[src/rtl/tb04_outi_fifo_if.sv]
`default_nettype none
// +-----------------------------------------------------------------------+
// | tb04_outi_fifo_if : CPU OUT-port / UART nibble handshake bundle       |
// | Rev 1.0                                                               |
// +-----------------------------------------------------------------------+
interface tb04_outi_fifo_if #(
  parameter int ADDR_W = 4
);
  logic              cpu_wo;
  logic [3:0]        cpu_out;
  logic              uart_busy;
  logic              tx_wo;
  logic [3:0]        tx_nib;
  logic [ADDR_W:0]   fifo_level;
  logic              fifo_full;
  logic              fifo_empty;
  logic              overflow;

  modport master (
    output cpu_wo, cpu_out, uart_busy,
    input  tx_wo, tx_nib, fifo_level, fifo_full, fifo_empty, overflow
  );

  modport slave (
    input  cpu_wo, cpu_out, uart_busy,
    output tx_wo, tx_nib, fifo_level, fifo_full, fifo_empty, overflow
  );
endinterface
`default_nettype wire

[src/rtl/tb04_outi_fifo.sv]
`default_nettype none
// +-----------------------------------------------------------------------+
// | tb04_outi_fifo : pairs OUTI nibbles into bytes, buffers them and      |
// | replays paced nibble strobes to the UART transmitter when not busy.   |
// | Optional half-byte timeout: define TB04_NIB_RESYNC_EN.                |
// | Rev 1.0                                                               |
// +-----------------------------------------------------------------------+
module tb04_outi_fifo #(
  parameter int ADDR_W     = 4,
  parameter int GAP_CYC    = 2,
  parameter int HOLD_CYC   = 4,
  parameter int RESYNC_CYC = 1024
) (
  input  logic                tb04_clk,
  input  logic                rst,
  tb04_outi_fifo_if.slave     bus
);

  localparam int DEPTH   = 2**ADDR_W;
  localparam int CNT_MAX = (GAP_CYC > HOLD_CYC) ? GAP_CYC : HOLD_CYC;
  localparam int CNT_W   = (CNT_MAX < 2) ? 1 : $clog2(CNT_MAX);
  localparam logic [CNT_W-1:0]  GAP_LOAD  = CNT_W'(GAP_CYC - 1);
  localparam logic [CNT_W-1:0]  HOLD_LOAD = CNT_W'(HOLD_CYC - 1);
  localparam logic [ADDR_W:0]   LVL_FULL  = (ADDR_W+1)'(DEPTH);

  typedef enum logic [2:0] {
    S_IDLE = 3'd0,
    S_HI   = 3'd1,
    S_GAP  = 3'd2,
    S_LO   = 3'd3,
    S_HOLD = 3'd4
  } state_t;

  logic               busy_meta_q, busy_s_q;
  logic               half_q, half_d;
  logic [3:0]         hi_q, hi_d;
  logic               push_req;
  logic               push, pop;
  logic               full, empty;
  logic               timeout;

  logic [7:0]         mem_q [DEPTH];
  logic [ADDR_W-1:0]  wr_ptr_q, rd_ptr_q;
  logic [ADDR_W:0]    level_q, level_d;
  logic               overflow_q;
  logic [7:0]         rd_data;

  state_t             state_q, state_d;
  logic [3:0]         cur_lo_q, cur_lo_d;
  logic [CNT_W-1:0]   cnt_q, cnt_d;
  logic               tx_wo_q, tx_wo_d;
  logic [3:0]         tx_nib_q, tx_nib_d;

  // Busy comes from the 12 MHz domain; flops reset to 1 so nothing is sent
  // until the transmitter has been observed idle.
  always_ff @(posedge tb04_clk or posedge rst) begin
    if (rst) begin
      busy_meta_q <= 1'b1;
      busy_s_q    <= 1'b1;
    end else begin
      busy_meta_q <= bus.uart_busy;
      busy_s_q    <= busy_meta_q;
    end
  end

`ifdef TB04_NIB_RESYNC_EN
  localparam int RS_W = $clog2(RESYNC_CYC + 1);
  logic [RS_W-1:0] rs_cnt_q;

  always_ff @(posedge tb04_clk or posedge rst) begin
    if (rst) begin
      rs_cnt_q <= '0;
    end else if (bus.cpu_wo || !half_q || timeout) begin
      rs_cnt_q <= '0;
    end else begin
      rs_cnt_q <= rs_cnt_q + 1'b1;
    end
  end

  assign timeout = half_q && (rs_cnt_q == RS_W'(RESYNC_CYC));
`else
  assign timeout = (RESYNC_CYC < 0);
`endif

  // A wo in the timeout cycle starts a fresh byte instead of completing one.
  always_comb begin
    half_d   = half_q;
    hi_d     = hi_q;
    push_req = 1'b0;
    if (timeout) begin
      half_d = 1'b0;
    end
    if (bus.cpu_wo) begin
      if (half_q && !timeout) begin
        push_req = 1'b1;
        half_d   = 1'b0;
      end else begin
        hi_d   = bus.cpu_out;
        half_d = 1'b1;
      end
    end
  end

  always_ff @(posedge tb04_clk or posedge rst) begin
    if (rst) begin
      half_q <= 1'b0;
      hi_q   <= 4'h0;
    end else begin
      half_q <= half_d;
      hi_q   <= hi_d;
    end
  end

  assign full    = (level_q == LVL_FULL);
  assign empty   = (level_q == '0);
  assign pop     = (state_q == S_IDLE) && !empty && !busy_s_q;
  assign push    = push_req && (!full || pop);
  assign rd_data = mem_q[rd_ptr_q];

  always_comb begin
    level_d = level_q;
    case ({push, pop})
      2'b10:   level_d = level_q + 1'b1;
      2'b01:   level_d = level_q - 1'b1;
      default: level_d = level_q;
    endcase
  end

  always_ff @(posedge tb04_clk) begin
    if (push) begin
      mem_q[wr_ptr_q] <= {hi_q, bus.cpu_out};
    end
  end

  always_ff @(posedge tb04_clk or posedge rst) begin
    if (rst) begin
      wr_ptr_q   <= '0;
      rd_ptr_q   <= '0;
      level_q    <= '0;
      overflow_q <= 1'b0;
    end else begin
      if (push) begin
        wr_ptr_q <= wr_ptr_q + 1'b1;
      end
      if (pop) begin
        rd_ptr_q <= rd_ptr_q + 1'b1;
      end
      level_q <= level_d;
      if (push_req && !push) begin
        overflow_q <= 1'b1;
      end
    end
  end

  // Strobes are registered: the strobe for a state is decided on its entry.
  always_comb begin
    state_d  = state_q;
    cur_lo_d = cur_lo_q;
    cnt_d    = cnt_q;
    tx_wo_d  = 1'b0;
    tx_nib_d = tx_nib_q;
    case (state_q)
      S_IDLE: begin
        if (pop) begin
          cur_lo_d = rd_data[3:0];
          tx_wo_d  = 1'b1;
          tx_nib_d = rd_data[7:4];
          state_d  = S_HI;
        end
      end
      S_HI: begin
        cnt_d   = GAP_LOAD;
        state_d = S_GAP;
      end
      S_GAP: begin
        if (cnt_q == '0) begin
          tx_wo_d  = 1'b1;
          tx_nib_d = cur_lo_q;
          state_d  = S_LO;
        end else begin
          cnt_d = cnt_q - 1'b1;
        end
      end
      S_LO: begin
        cnt_d   = HOLD_LOAD;
        state_d = S_HOLD;
      end
      S_HOLD: begin
        if (cnt_q == '0) begin
          state_d = S_IDLE;
        end else begin
          cnt_d = cnt_q - 1'b1;
        end
      end
      default: begin
        state_d = S_IDLE;
      end
    endcase
  end

  always_ff @(posedge tb04_clk or posedge rst) begin
    if (rst) begin
      state_q  <= S_IDLE;
      cur_lo_q <= 4'h0;
      cnt_q    <= '0;
      tx_wo_q  <= 1'b0;
      tx_nib_q <= 4'h0;
    end else begin
      state_q  <= state_d;
      cur_lo_q <= cur_lo_d;
      cnt_q    <= cnt_d;
      tx_wo_q  <= tx_wo_d;
      tx_nib_q <= tx_nib_d;
    end
  end

  assign bus.tx_wo      = tx_wo_q;
  assign bus.tx_nib     = tx_nib_q;
  assign bus.fifo_level = level_q;
  assign bus.fifo_full  = full;
  assign bus.fifo_empty = empty;
  assign bus.overflow   = overflow_q;

endmodule
`default_nettype wire

[src/flat_wrapper.sv]
// flat-port wrapper written by rule: the top's interface ports become plain ports
module tb04_outi_fifo_flat 
#(
  parameter int ADDR_W     = 4,
  parameter int GAP_CYC    = 2,
  parameter int HOLD_CYC   = 4,
  parameter int RESYNC_CYC = 1024
)
  (tb04_clk, rst, bus_cpu_wo, bus_cpu_out, bus_uart_busy, bus_tx_wo, bus_tx_nib, bus_fifo_level, bus_fifo_full, bus_fifo_empty, bus_overflow);
  tb04_outi_fifo_if #(.ADDR_W(ADDR_W)) bus_i ();
  input  logic tb04_clk;
  input  logic rst;
  input wire logic [$bits(bus_i.cpu_wo)-1:0] bus_cpu_wo;
  input wire logic [$bits(bus_i.cpu_out)-1:0] bus_cpu_out;
  input wire logic [$bits(bus_i.uart_busy)-1:0] bus_uart_busy;
  output wire logic [$bits(bus_i.tx_wo)-1:0] bus_tx_wo;
  output wire logic [$bits(bus_i.tx_nib)-1:0] bus_tx_nib;
  output wire logic [$bits(bus_i.fifo_level)-1:0] bus_fifo_level;
  output wire logic [$bits(bus_i.fifo_full)-1:0] bus_fifo_full;
  output wire logic [$bits(bus_i.fifo_empty)-1:0] bus_fifo_empty;
  output wire logic [$bits(bus_i.overflow)-1:0] bus_overflow;
  assign bus_i.cpu_wo = bus_cpu_wo;
  assign bus_i.cpu_out = bus_cpu_out;
  assign bus_i.uart_busy = bus_uart_busy;
  assign bus_tx_wo = bus_i.tx_wo;
  assign bus_tx_nib = bus_i.tx_nib;
  assign bus_fifo_level = bus_i.fifo_level;
  assign bus_fifo_full = bus_i.fifo_full;
  assign bus_fifo_empty = bus_i.fifo_empty;
  assign bus_overflow = bus_i.overflow;
  tb04_outi_fifo #(.ADDR_W(ADDR_W), .GAP_CYC(GAP_CYC), .HOLD_CYC(HOLD_CYC), .RESYNC_CYC(RESYNC_CYC)) u_core (.tb04_clk(tb04_clk), .rst(rst), .bus(bus_i));
endmodule
[config.mk]
export PLATFORM = ihp-sg13g2
export DESIGN_NAME = tb04_outi_fifo_flat
export DESIGN_NICKNAME = d
export VERILOG_FILES = /design/src/rtl/tb04_outi_fifo_if.sv /design/src/rtl/tb04_outi_fifo.sv /design/src/flat_wrapper.sv
export SDC_FILE = /design/constraint.sdc
export NUM_CORES = 1
export LEC_CHECK = 0
export ABC_AREA = 0
export BUFFER_PORTS_ARGS = -buffer_cell sg13g2_buf_2
export CORE_MARGIN = 20
export CORE_UTILIZATION = 55
export CTS_BUF_LIST = sg13g2_buf_4 sg13g2_buf_8
export CTS_CLUSTER_DIAMETER = 50
export DETAILED_ROUTE_END_ITERATION = 10
export PLACE_DENSITY = 0.84
export SLEW_MARGIN = 40
export SYNTH_ARGS = -nofsm -noshare
export SYNTH_HDL_FRONTEND = slang
export SYNTH_SLANG_ARGS = --single-unit
[constraint.sdc]
create_clock -name tb04_clk -period 4.36 [get_ports tb04_clk]
set_input_delay 1.308 -clock tb04_clk [delete_from_list [all_inputs] [get_ports tb04_clk]]
set_output_delay 1.308 -clock tb04_clk [all_outputs]
set_load 0.01 [all_outputs]
==> results.json, run 1 <==
{
  "cts-hold-fix-buffers": 0,
  "post_cts_resized": 0,
  "min_period_over_period": 0.5840,
  "pre_cts_ws_ps": 1574,
  "power.density_mw_per_mm2": 377.3,
  "worst-path-stages": 7,
  "cp-end-kind": "flop",
  "status": "finished with violations",
  "cts_setup_buffers": 0,
  "cts_buffers": 49,
  "vdd_drop_max_uv": 4356,
  "fin_nets": 740,
  "dp_hpwl_um": 15570,
  "max-cap-violations": 0,
  "setup_tns_ps": 0,
  "cts_tree": "built",
  "p_leak_nw": 661.1,
  "min_path_cells": 0,
  "grt_pass1_vias": 4842,
  "postLayoutCellArea_mm2": 0.01586,
  "tightest_slew_ps": 694.2,
  "finalCriticalPeriod_ps": 2546,
  "seq_area_frac_synth": 0.5745,
  "synth-main-ff-cell": "dfrbpq_1",
  "insertion_delay_ps": 300,
  "crit_chain": "buf_2 > and2_1 > buf_1 > and2_1 > nand2_1 > nor2_1 > mux2_1",
  "drv_fanout": 1,
  "path_max_fanout": 8,
  "rsz0062_at_grt": "no",
  "hold_viol": 0,
  "via_per_inst": 6.221,
  "layout_common_cells": "dfrbpq_1, mux2_1, tiehi",
  "routabilityCongestion": 0.4622,
  "core-area_mm2": 0.02455,
  "holdWs_ps": 199.5,
  "tapCellCount": 0,
  "grt_use_total": 0.07773,
  "firstDrtPassIters": 4,
  "grt_first_pass_wirelength_um": 34770,
  "antenna_found_initial": 0,
  "finClkSkew_ps": 6.176,
  "cp.arrival_ps": 2720,
  "critPathKind": "primary input to flop",
  "die_w_um": 199.0,
  "rows": 41,
  "layout_commonest_cell": "dfrbpq_1",
  "rr_worst_depth": 8,
  "worstPathRequired_ps": 4540,
  "htreeDepth": 5,
  "ys_ff_latch": 163,
  "ioPinCount": 21,
  "area_growth_pct": 14.07,
  "port_buffers": 20,
  "hold_path_class": "flop to flop",
  "nFillCells": 1053,
  "slew_headroom": 0.7231,
  "netlist_instances": 553,
  "finalCoreUtilization": 0.6459,
  "wirelength_um": 22580,
  "die_h_um": 199.0,
  "setup_viol": 0,
  "synth_area_mm2": 0.01390,
  "worst_slack_ps": 1814,
  "slowest_stage": "nor2_1",
  "max_freq_ghz": 0.3927,
  "clk_path_buf_depth": 3,
  "crit_top_cell": "and2_1",
  "cpPeakStageDelay_ps": 550,
  "synth_cell_type_count": 30,
  "post_drt_wl_per_cell_um": 30.80,
  "slew_viol_final": 0,
  "overflow": 0,
  "cts_sinks": 163,
  "grt_start_max_net_pins": 17,
  "cts_root_buf": "buf_8",
  "ant_nets": 0,
  "dieArea_mm2": 0.03959,
  "synth.avg_cell_area_um2": 25.14,
  "cp_num_buf_inv": 2,
  "antenna_cells": 0,
  "num_vias": 4560,
  "post_dp_cell_area_mm2": 0.01468,
  "drc_errors": 0,
  "path_delay_family": "simple AND/OR/NAND/NOR gates",
  "yosys_warnings": 1,
  "violations": "fanout limit",
  "drtIter0Drc": 218,
  "initial_core_util": 0.5662,
  "layout-drive-gt1-share": 0.09823,
  "startpoint_type": "primary input",
  "cts.clk_slew.worst_paths_ps": 30
}
state kept, by name, indices dropped and copies added (netlist names):
| register | flops |
|---|---|
| u_core.bus.fifo_level | 5 |
| u_core.bus.overflow | 1 |
| u_core.bus.tx_nib | 4 |
| u_core.bus.tx_wo | 1 |
| u_core.busy_meta_q | 1 |
| u_core.busy_s_q | 1 |
| u_core.cnt_q | 2 |
| u_core.cur_lo_q | 4 |
| u_core.half_q | 1 |
| u_core.hi_q | 4 |
| u_core.mem_q | 128 |
| u_core.rd_ptr_q | 4 |
| u_core.state_q | 3 |
| u_core.wr_ptr_q | 4 |
through the flow:
step                      cells  total power [W]
after CTS                   733         0.005986
after floorplan             680         0.004351
final                       733         0.005983
after global routing        733         0.006204
after global placement      681         0.004631
after detailed placement    681         0.004703
logic make-up (layout without fill, tap and decap cells):
logic type,after synthesis,in the layout,share of synthesized area
mux,175,175,0.2758
flops,163,163,0.5745
simple gates,93,93,0.05822
buf+inv,64,117,0.04569
compound gates,42,42,0.02960
xor+xnor,15,15,0.01566
other cells,1,128,0.0005221
power by group:
part | switching, W | total, W | internal (W)
clock | 0.000441 | 0.00126 | 0.000823
sequential | 0.000274 | 0.00319 | 0.00292
combinational | 0.000637 | 0.00153 | 0.000888
cell type report:
cell class,instances,area (um^2),share of cell area
timing repair buffer,58,457.2,0.02884
clock buffer,49,1156,0.07289
tie,128,929.0,0.05859
multi-input combinational,325,5273,0.3325
inverter,7,39.92,0.002517
clock inverter,3,16.33,0.001030
sequential,163,7985,0.5036
path summary, 6_finish.rpt:
check | slack, ps | from | to
setup / recovery | 1810 | bus_cpu_wo | u_core.mem_q[12][3]
hold / removal | 200 | u_core.busy_meta_q | u_core.busy_s_q
setup reg to reg | 2240 | u_core.rd_ptr_q[0] | u_core.cur_lo_q[0]
hold reg to reg | 200 | u_core.busy_meta_q | u_core.busy_s_q
max in group asynchronous | 2410 | rst | u_core.rd_ptr_q[3]
min in group asynchronous | 1250 | rst | u_core.busy_s_q
synthesized netlist by cell type, types with 10 or more instances:
cell	number	area, um^2
a21oi_1	17	154.2
a22oi_1	10	108.5
buf_1	29	210.5
buf_4	16	232.2
dfrbpq_1	163	7985
mux2_1	142	2576
mux4_1	33	1257
nand2_1	14	101.6
nor2_1	23	166.9
nor2b_1	14	127.0
o21ai_1	12	108.9
metal layers:
metal   global-route usage  vias to the layer above  wire length, um
Metal5                   0                        -                7
Metal4                   0                        2              560
Metal3              0.1174                       85             9442
Metal2              0.2033                     2109            12570
Metal1                   -                     2364                -
Power figures use the tool's default switching activity.
==> run 2, diff against run 1 <==
ABC_AREA = 1   (was 0)
clock period = 2.4 ns   (was 4.36 ns; I/O delays follow)
==> run 2 against run 1 <==
  * Largest cell class unchanged
  * Cell count increased by 46%
  * Critical path depth increased by 2
  * Sequential share of layout area decreased by 1.0 points
  * Die area decreased by 0.47%
  * Clock power increased by 83%
  * Synthesized cell count increased by 52%
  * Via count increased by 36%
  * Non-clock buffer count increased by 46
  * The run still ends with fanout limit unresolved
==> results.json, run 2 <==
{
  "status": "finished with violations",
  "violations": "fanout limit",
  "metal3_usage": 0.1422,
  "die_h_um": 198.5,
  "slew_headroom": 0.8246,
  "die_w_um": 198.5,
  "cts.clk_slew.worst_paths_ps": 30,
  "area_growth_pct": 17.08,
  "max_freq_ghz": 0.5848,
  "layout_common_cells": "nand2_1, dfrbpq_1, o21ai_1",
  "drv_fanout": 1,
  "netlist_instances": 841,
  "insertion_delay_ps": 300,
  "synth_area_mm2": 0.01382,
  "setup_viol": 0,
  "hold_path_class": "flop to flop",
  "ioPinCount": 21,
  "via_per_inst": 5.813,
  "synth.most_common_cell": "nand2_1",
  "yosys-top-cells-area": "dfrbpq_1, o21ai_1, nand2_1, nand3_1, nand2b_1",
  "worstPathRequired_ps": 2550,
  "initial_core_util": 0.5646,
  "wl_metal4_um": 1272,
  "setup_tns_ps": 0,
  "cts-hold-fix-buffers": 0,
  "firstDrtPassIters": 5,
  "antenna_found_initial": 0,
  "vdd_drop_max_uv": 11150,
  "rows": 41,
  "synth-main-ff-cell": "dfrbpq_1",
  "synth.top_cell.area_share": 0.5779,
  "synth_commonest_cells": "nand2_1, dfrbpq_1, o21ai_1, nand3_1, nand2b_1",
  "metal2_length_um": 12850,
  "seq_area_frac_synth": 0.5779,
  "synth_cell_type_count": 27,
  "regMostFlops": "u_core.mem_q",
  "ant_nets": 0,
  "tightest_slew_ps": 439.9,
  "use_metal4": 0.006711,
  "path_max_fanout": 8,
  "rsz0062_at_grt": "no",
  "dieArea_mm2": 0.03940,
  "power.density_mw_per_mm2": 671.2,
  "drc_errors": 0,
  "hold_viol": 0,
  "layout-drive-gt1-share": 0.08341,
  "fin_nets": 1074,
  "cts_tree": "built",
  "drtIter0Drc": 358,
  "min_period_over_period": 0.7125,
  "finalCriticalPeriod_ps": 1710,
  "layout_commonest_cell": "nand2_1",
  "cp.arrival_ps": 1860,
  "tapCellCount": 0,
  "startpoint_type": "primary input",
  "largest_register_ff_count": 128,
  "dp_hpwl_um": 18320,
  "post_cts_resized": 0,
  "synth.avg_cell_area_um2": 16.43,
  "holdWs_ps": 200.3,
  "cts_setup_buffers": 0,
  "slowest_stage": "nand3_1",
  "grt_util_metal2": 0.2111,
  "critPathKind": "primary input to flop",
  "cts_sinks": 163,
  "crit_top_cell": "buf_2",
  "wirelength_um": 25670,
  "grt_use_total": 0.08788,
  "port_buffers": 20,
  "cts_root_buf": "buf_8",
  "core-area_mm2": 0.02447,
  "ys_ff_latch": 163,
  "slew_viol_final": 0,
  "yosys.area.top_type": "dfrbpq_1",
  "grt_first_pass_wirelength_um": 40410,
  "num_vias": 6203,
  "finClkSkew_ps": 7.343,
  "routabilityCongestion": 0.4700,
  "yosys_warnings": 1,
  "antenna_cells": 0,
  "cp-end-kind": "flop",
  "max-cap-violations": 0,
  "post_drt_wl_per_cell_um": 24.06,
  "crit_chain": "buf_2 > nand2_1 > inv_1 > nand2_2 > inv_2 > buf_2 > nand3_1 > buf_1 > o21ai_1",
  "overflow": 0,
  "htreeDepth": 5,
  "busiest_layer": "Metal2",
  "grt_start_max_net_pins": 17,
  "wl_metal3_um": 11550,
  "clk_path_buf_depth": 3,
  "grt_pass1_vias": 6305,
  "p_leak_nw": 613.9,
  "cts_buffers": 49,
  "cpPeakStageDelay_ps": 260
}
-- run 2: logic make-up (layout without fill, tap and decap cells) --
logic type      count (synthesis)  count (layout)  share of synthesized area
simple gates                  354             354                     0.2113
compound gates                210             210                     0.1420
flops                         163             163                     0.5779
buf+inv                       101             200                    0.05568
xor+xnor                       12              12                    0.01261
other cells                     1             128                  0.0005252
-- run 2: worst paths after layout --
kind                       cells after the start                 end                from  slack, ps
setup / recovery                               9  u_core.mem_q[5][0]          bus_cpu_wo        690
hold / removal                                 0     u_core.busy_s_q  u_core.busy_meta_q        200
setup reg to reg                              10  u_core.mem_q[5][0]   u_core.state_q[0]        760
hold reg to reg                                0     u_core.busy_s_q  u_core.busy_meta_q        200
max in group asynchronous                      4  u_core.rd_ptr_q[0]                 rst       1120
min in group asynchronous                      2       u_core.half_q                 rst        790
-- run 2: critical path: cells and delay by family --
kind,cells,cell delay (ps)
buffers and inverters,5,560
and+or+nand+nor,3,470
AOI/OAI and AO/OA,1,120
-- run 2: layout make-up --
class	instances	area, um^2
flip-flops and latches	163	7985
repair buffers	104	792.9
multi-input cells	576	5057
fillers	1170	8295
inverters	44	243.1
tie cells	128	929.0
clock buffers	49	1156
clock inverters	3	16.33
-- run 2: metrics by stage --
step,instance area (um^2),util,setup WS [ps],power (W),cells
6_report,16180,0.6611,690.0,0.01086,1067
5_1_grt,16180,0.6611,611.8,0.01139,1067
4_1_cts,16180,0.6611,706.1,0.01083,1067
3_5_place_dp,15010,0.6132,426.7,0.008488,1015
3_3_place_gp,15010,0.6132,524.7,0.008354,1015
2_1_floorplan,14740,-,864.7,0.007628,968
-- run 2: report_power, final --
part	switching (W)	total, W	internal, W
Clock	0.000805	0.00230	0.00150
Combinational	0.00174	0.00277	0.00103
Sequential	0.000451	0.00579	0.00534
-- run 2: routing by layer --
| metal | share of wire | vias to the layer above |
|---|---|---|
| Metal5 | 0 | - |
| Metal4 | 0.050 | 0 |
| Metal3 | 0.45 | 159 |
| Metal2 | 0.50 | 2802 |
| Metal1 | - | 3242 |
==> run 3, diff against run 2 <==
clock period = 1.6 ns   (was 2.4 ns; I/O delays follow)
==> run 3 against run 2 <==
  * The flow still finishes with violations (fanout limit)
  * Hold slack worse by 0.91 ps
  * Worst setup slack worse by 550 ps
  * Sequential power is 50% higher
  * First-iteration DRC count is 22% lower
  * Critical path depth stayed put
  * Non-clock buffer count is 22 higher
  * Combinational power is 52% higher
  * Clock skew is 5.0 ps higher
==> results.json, run 3 (same netlist as run 2, synthesis figures left out) <==
{
  "cpPeakStageDelay_ps": 220,
  "cts_buffers": 49,
  "core-area_mm2": 0.02447,
  "layout_commonest_cell": "nand2_1",
  "die_w_um": 198.5,
  "critPathKind": "flop to flop",
  "holdWs_ps": 199.4,
  "overflow": 0,
  "cts-hold-fix-buffers": 0,
  "status": "finished with violations",
  "rsz0062_at_grt": "no",
  "die_h_um": 198.5,
  "post_drt_wl_per_cell_um": 22.82,
  "layout_common_cells": "nand2_1, dfrbpq_1, o21ai_1",
  "num_vias": 6287,
  "drv_fanout": 1,
  "setup_viol": 0,
  "violations": "fanout limit",
  "htreeDepth": 5,
  "dp_hpwl_um": 18400,
  "rows": 41,
  "cts_tree": "built",
  "tightest_slew_ps": 333.9,
  "dp_cells": 1037,
  "path_max_fanout": 8,
  "cp.arrival_ps": 1630,
  "r2r-end": "u_core.cur_lo_q[2]",
  "fin_nets": 1096,
  "max_freq_ghz": 0.6850,
  "firstDrtPassIters": 4,
  "cts_root_buf": "buf_8",
  "p_leak_nw": 598.8,
  "ioPinCount": 21,
  "antenna_found_initial": 0,
  "hold_end": "u_core.busy_s_q",
  "cts_setup_buffers": 0,
  "grt_use_total": 0.08542,
  "min_period_over_period": 0.9124,
  "hold_viol": 0,
  "initial_core_util": 0.5646,
  "slew_viol_final": 0,
  "worstPathRequired_ps": 1770,
  "power.density_mw_per_mm2": 991.5,
  "area_growth_pct": 19.13,
  "regMostFlops": "u_core.mem_q",
  "metal2_length_um": 12790,
  "post_cts_resized": 0,
  "p_total_w": 0.01632,
  "worstHoldStart": "u_core.busy_meta_q",
  "routabilityCongestion": 0.4669,
  "insertion_delay_ps": 300,
  "clk_path_buf_depth": 3,
  "port_buffers": 20,
  "reg2reg_slack_ps": 140,
  "layout-drive-gt1-share": 0.1028,
  "instances_no_fill": 1089,
  "cp-end-kind": "flop",
  "finalCriticalPeriod_ps": 1460,
  "wirelength_um": 24860,
  "antenna_cells": 0,
  "wl_metal4_um": 940,
  "dieArea_mm2": 0.03940,
  "drc_errors": 0,
  "startpoint_type": "flop",
  "tapCellCount": 0,
  "vdd_drop_max_uv": 20910,
  "min_path_cells": 0,
  "ant_nets": 0,
  "largest_register_ff_count": 128,
  "nFillCells": 1166,
  "crit_chain": "inv_1 > nor2_1 > buf_1 > buf_1 > a22oi_1 > o21ai_1 > a21oi_1 > nand2b_1 > a22oi_1",
  "finClkSkew_ps": 12.39,
  "setup_tns_ps": 0,
  "hold_path_class": "flop to flop",
  "grt_first_pass_wirelength_um": 39330,
  "max-cap-violations": 0,
  "via_per_inst": 5.773,
  "rr_worst_depth": 9,
  "drtIter0Drc": 281,
  "r2r-start": "u_core.rd_ptr_q[1]",
  "slowest_stage": "buf_1",
  "cts_sinks": 163,
  "slew_headroom": 0.8668,
  "wl_metal3_um": 11100,
  "cts.clk_slew.worst_paths_ps": 30,
  "grt_pass1_vias": 6183,
  "grt_start_max_net_pins": 17
}
==> run 3: changes by cell type in the layout (fill, tap and decap cells not counted) <==
cell / delta
buf_8: +3
buf_1: -1
buf_2: +13
buf_4: +7
==> run 3: power breakdown <==
group          internal [W]  total (W)  switching (W)
Sequential          0.00801    0.00866       0.000649
Clock               0.00224    0.00346        0.00122
Combinational       0.00163    0.00420        0.00257
Total                0.0119     0.0163        0.00443
==> run 3: how the worst max path moves through the flow <==
stage | end | from | cells after the start | slack [ps]
2_1_floorplan | u_core.bus.fifo_level[0] | rst | 1 | 300
3_5_place_dp | u_core.mem_q[1][1] | bus_cpu_wo | 10 | 6
5_1_grt | u_core.mem_q[2][6] | u_core.state_q[2] | 11 | 2
4_1_cts | bus_fifo_empty | u_core.bus.fifo_level[3] | 4 | 160
3_3_place_gp | u_core.mem_q[1][1] | bus_cpu_wo | 10 | 60
6_report | u_core.cur_lo_q[2] | u_core.rd_ptr_q[1] | 9 | 140
==> run 3: stage by stage <==
| step | setup slack (ps) | util | area (um^2) |
|---|---|---|---|
| finish | 140.2 | 0.6726 | 16460 |
| CTS | 155.7 | 0.6726 | 16460 |
| global route | 1.530 | 0.6726 | 16460 |
| detailed placement | 5.515 | 0.6247 | 15290 |
| floorplan | 304.7 | - | 14740 |
| global placement | 56.08 | 0.6247 | 15290 |
==> run 3: critical path, delay by kind of cell (launching register included) <==
family | cells | cell delay [ps]
buf+inv | 3 | 520
compound gates | 4 | 390
simple gates | 2 | 230
flops | 1 | 180
==> run 3: cell type report <==
| cell class | count | area [um^2] | share of cell area |
|---|---|---|---|
| Tie cell | 128 | 929.0 | 0.05643 |
| Clock buffer | 49 | 1156 | 0.07021 |
| Sequential cell | 163 | 7985 | 0.4851 |
| Multi-Input combinational cell | 576 | 5057 | 0.3072 |
| Inverter | 44 | 243.1 | 0.01477 |
| Clock inverter | 3 | 16.33 | 0.0009920 |
| Timing Repair Buffer | 126 | 1076 | 0.06536 |
==> run 3: metal layers <==
metal | vias to the layer above | GRT usage | share of wire
Metal1 | 3298 | - | -
Metal2 | 2829 | 0.2135 | 0.51
Metal3 | 158 | 0.1360 | 0.45
Metal4 | 2 | 0.001137 | 0.038
Metal5 | - | 0 | 0.00076
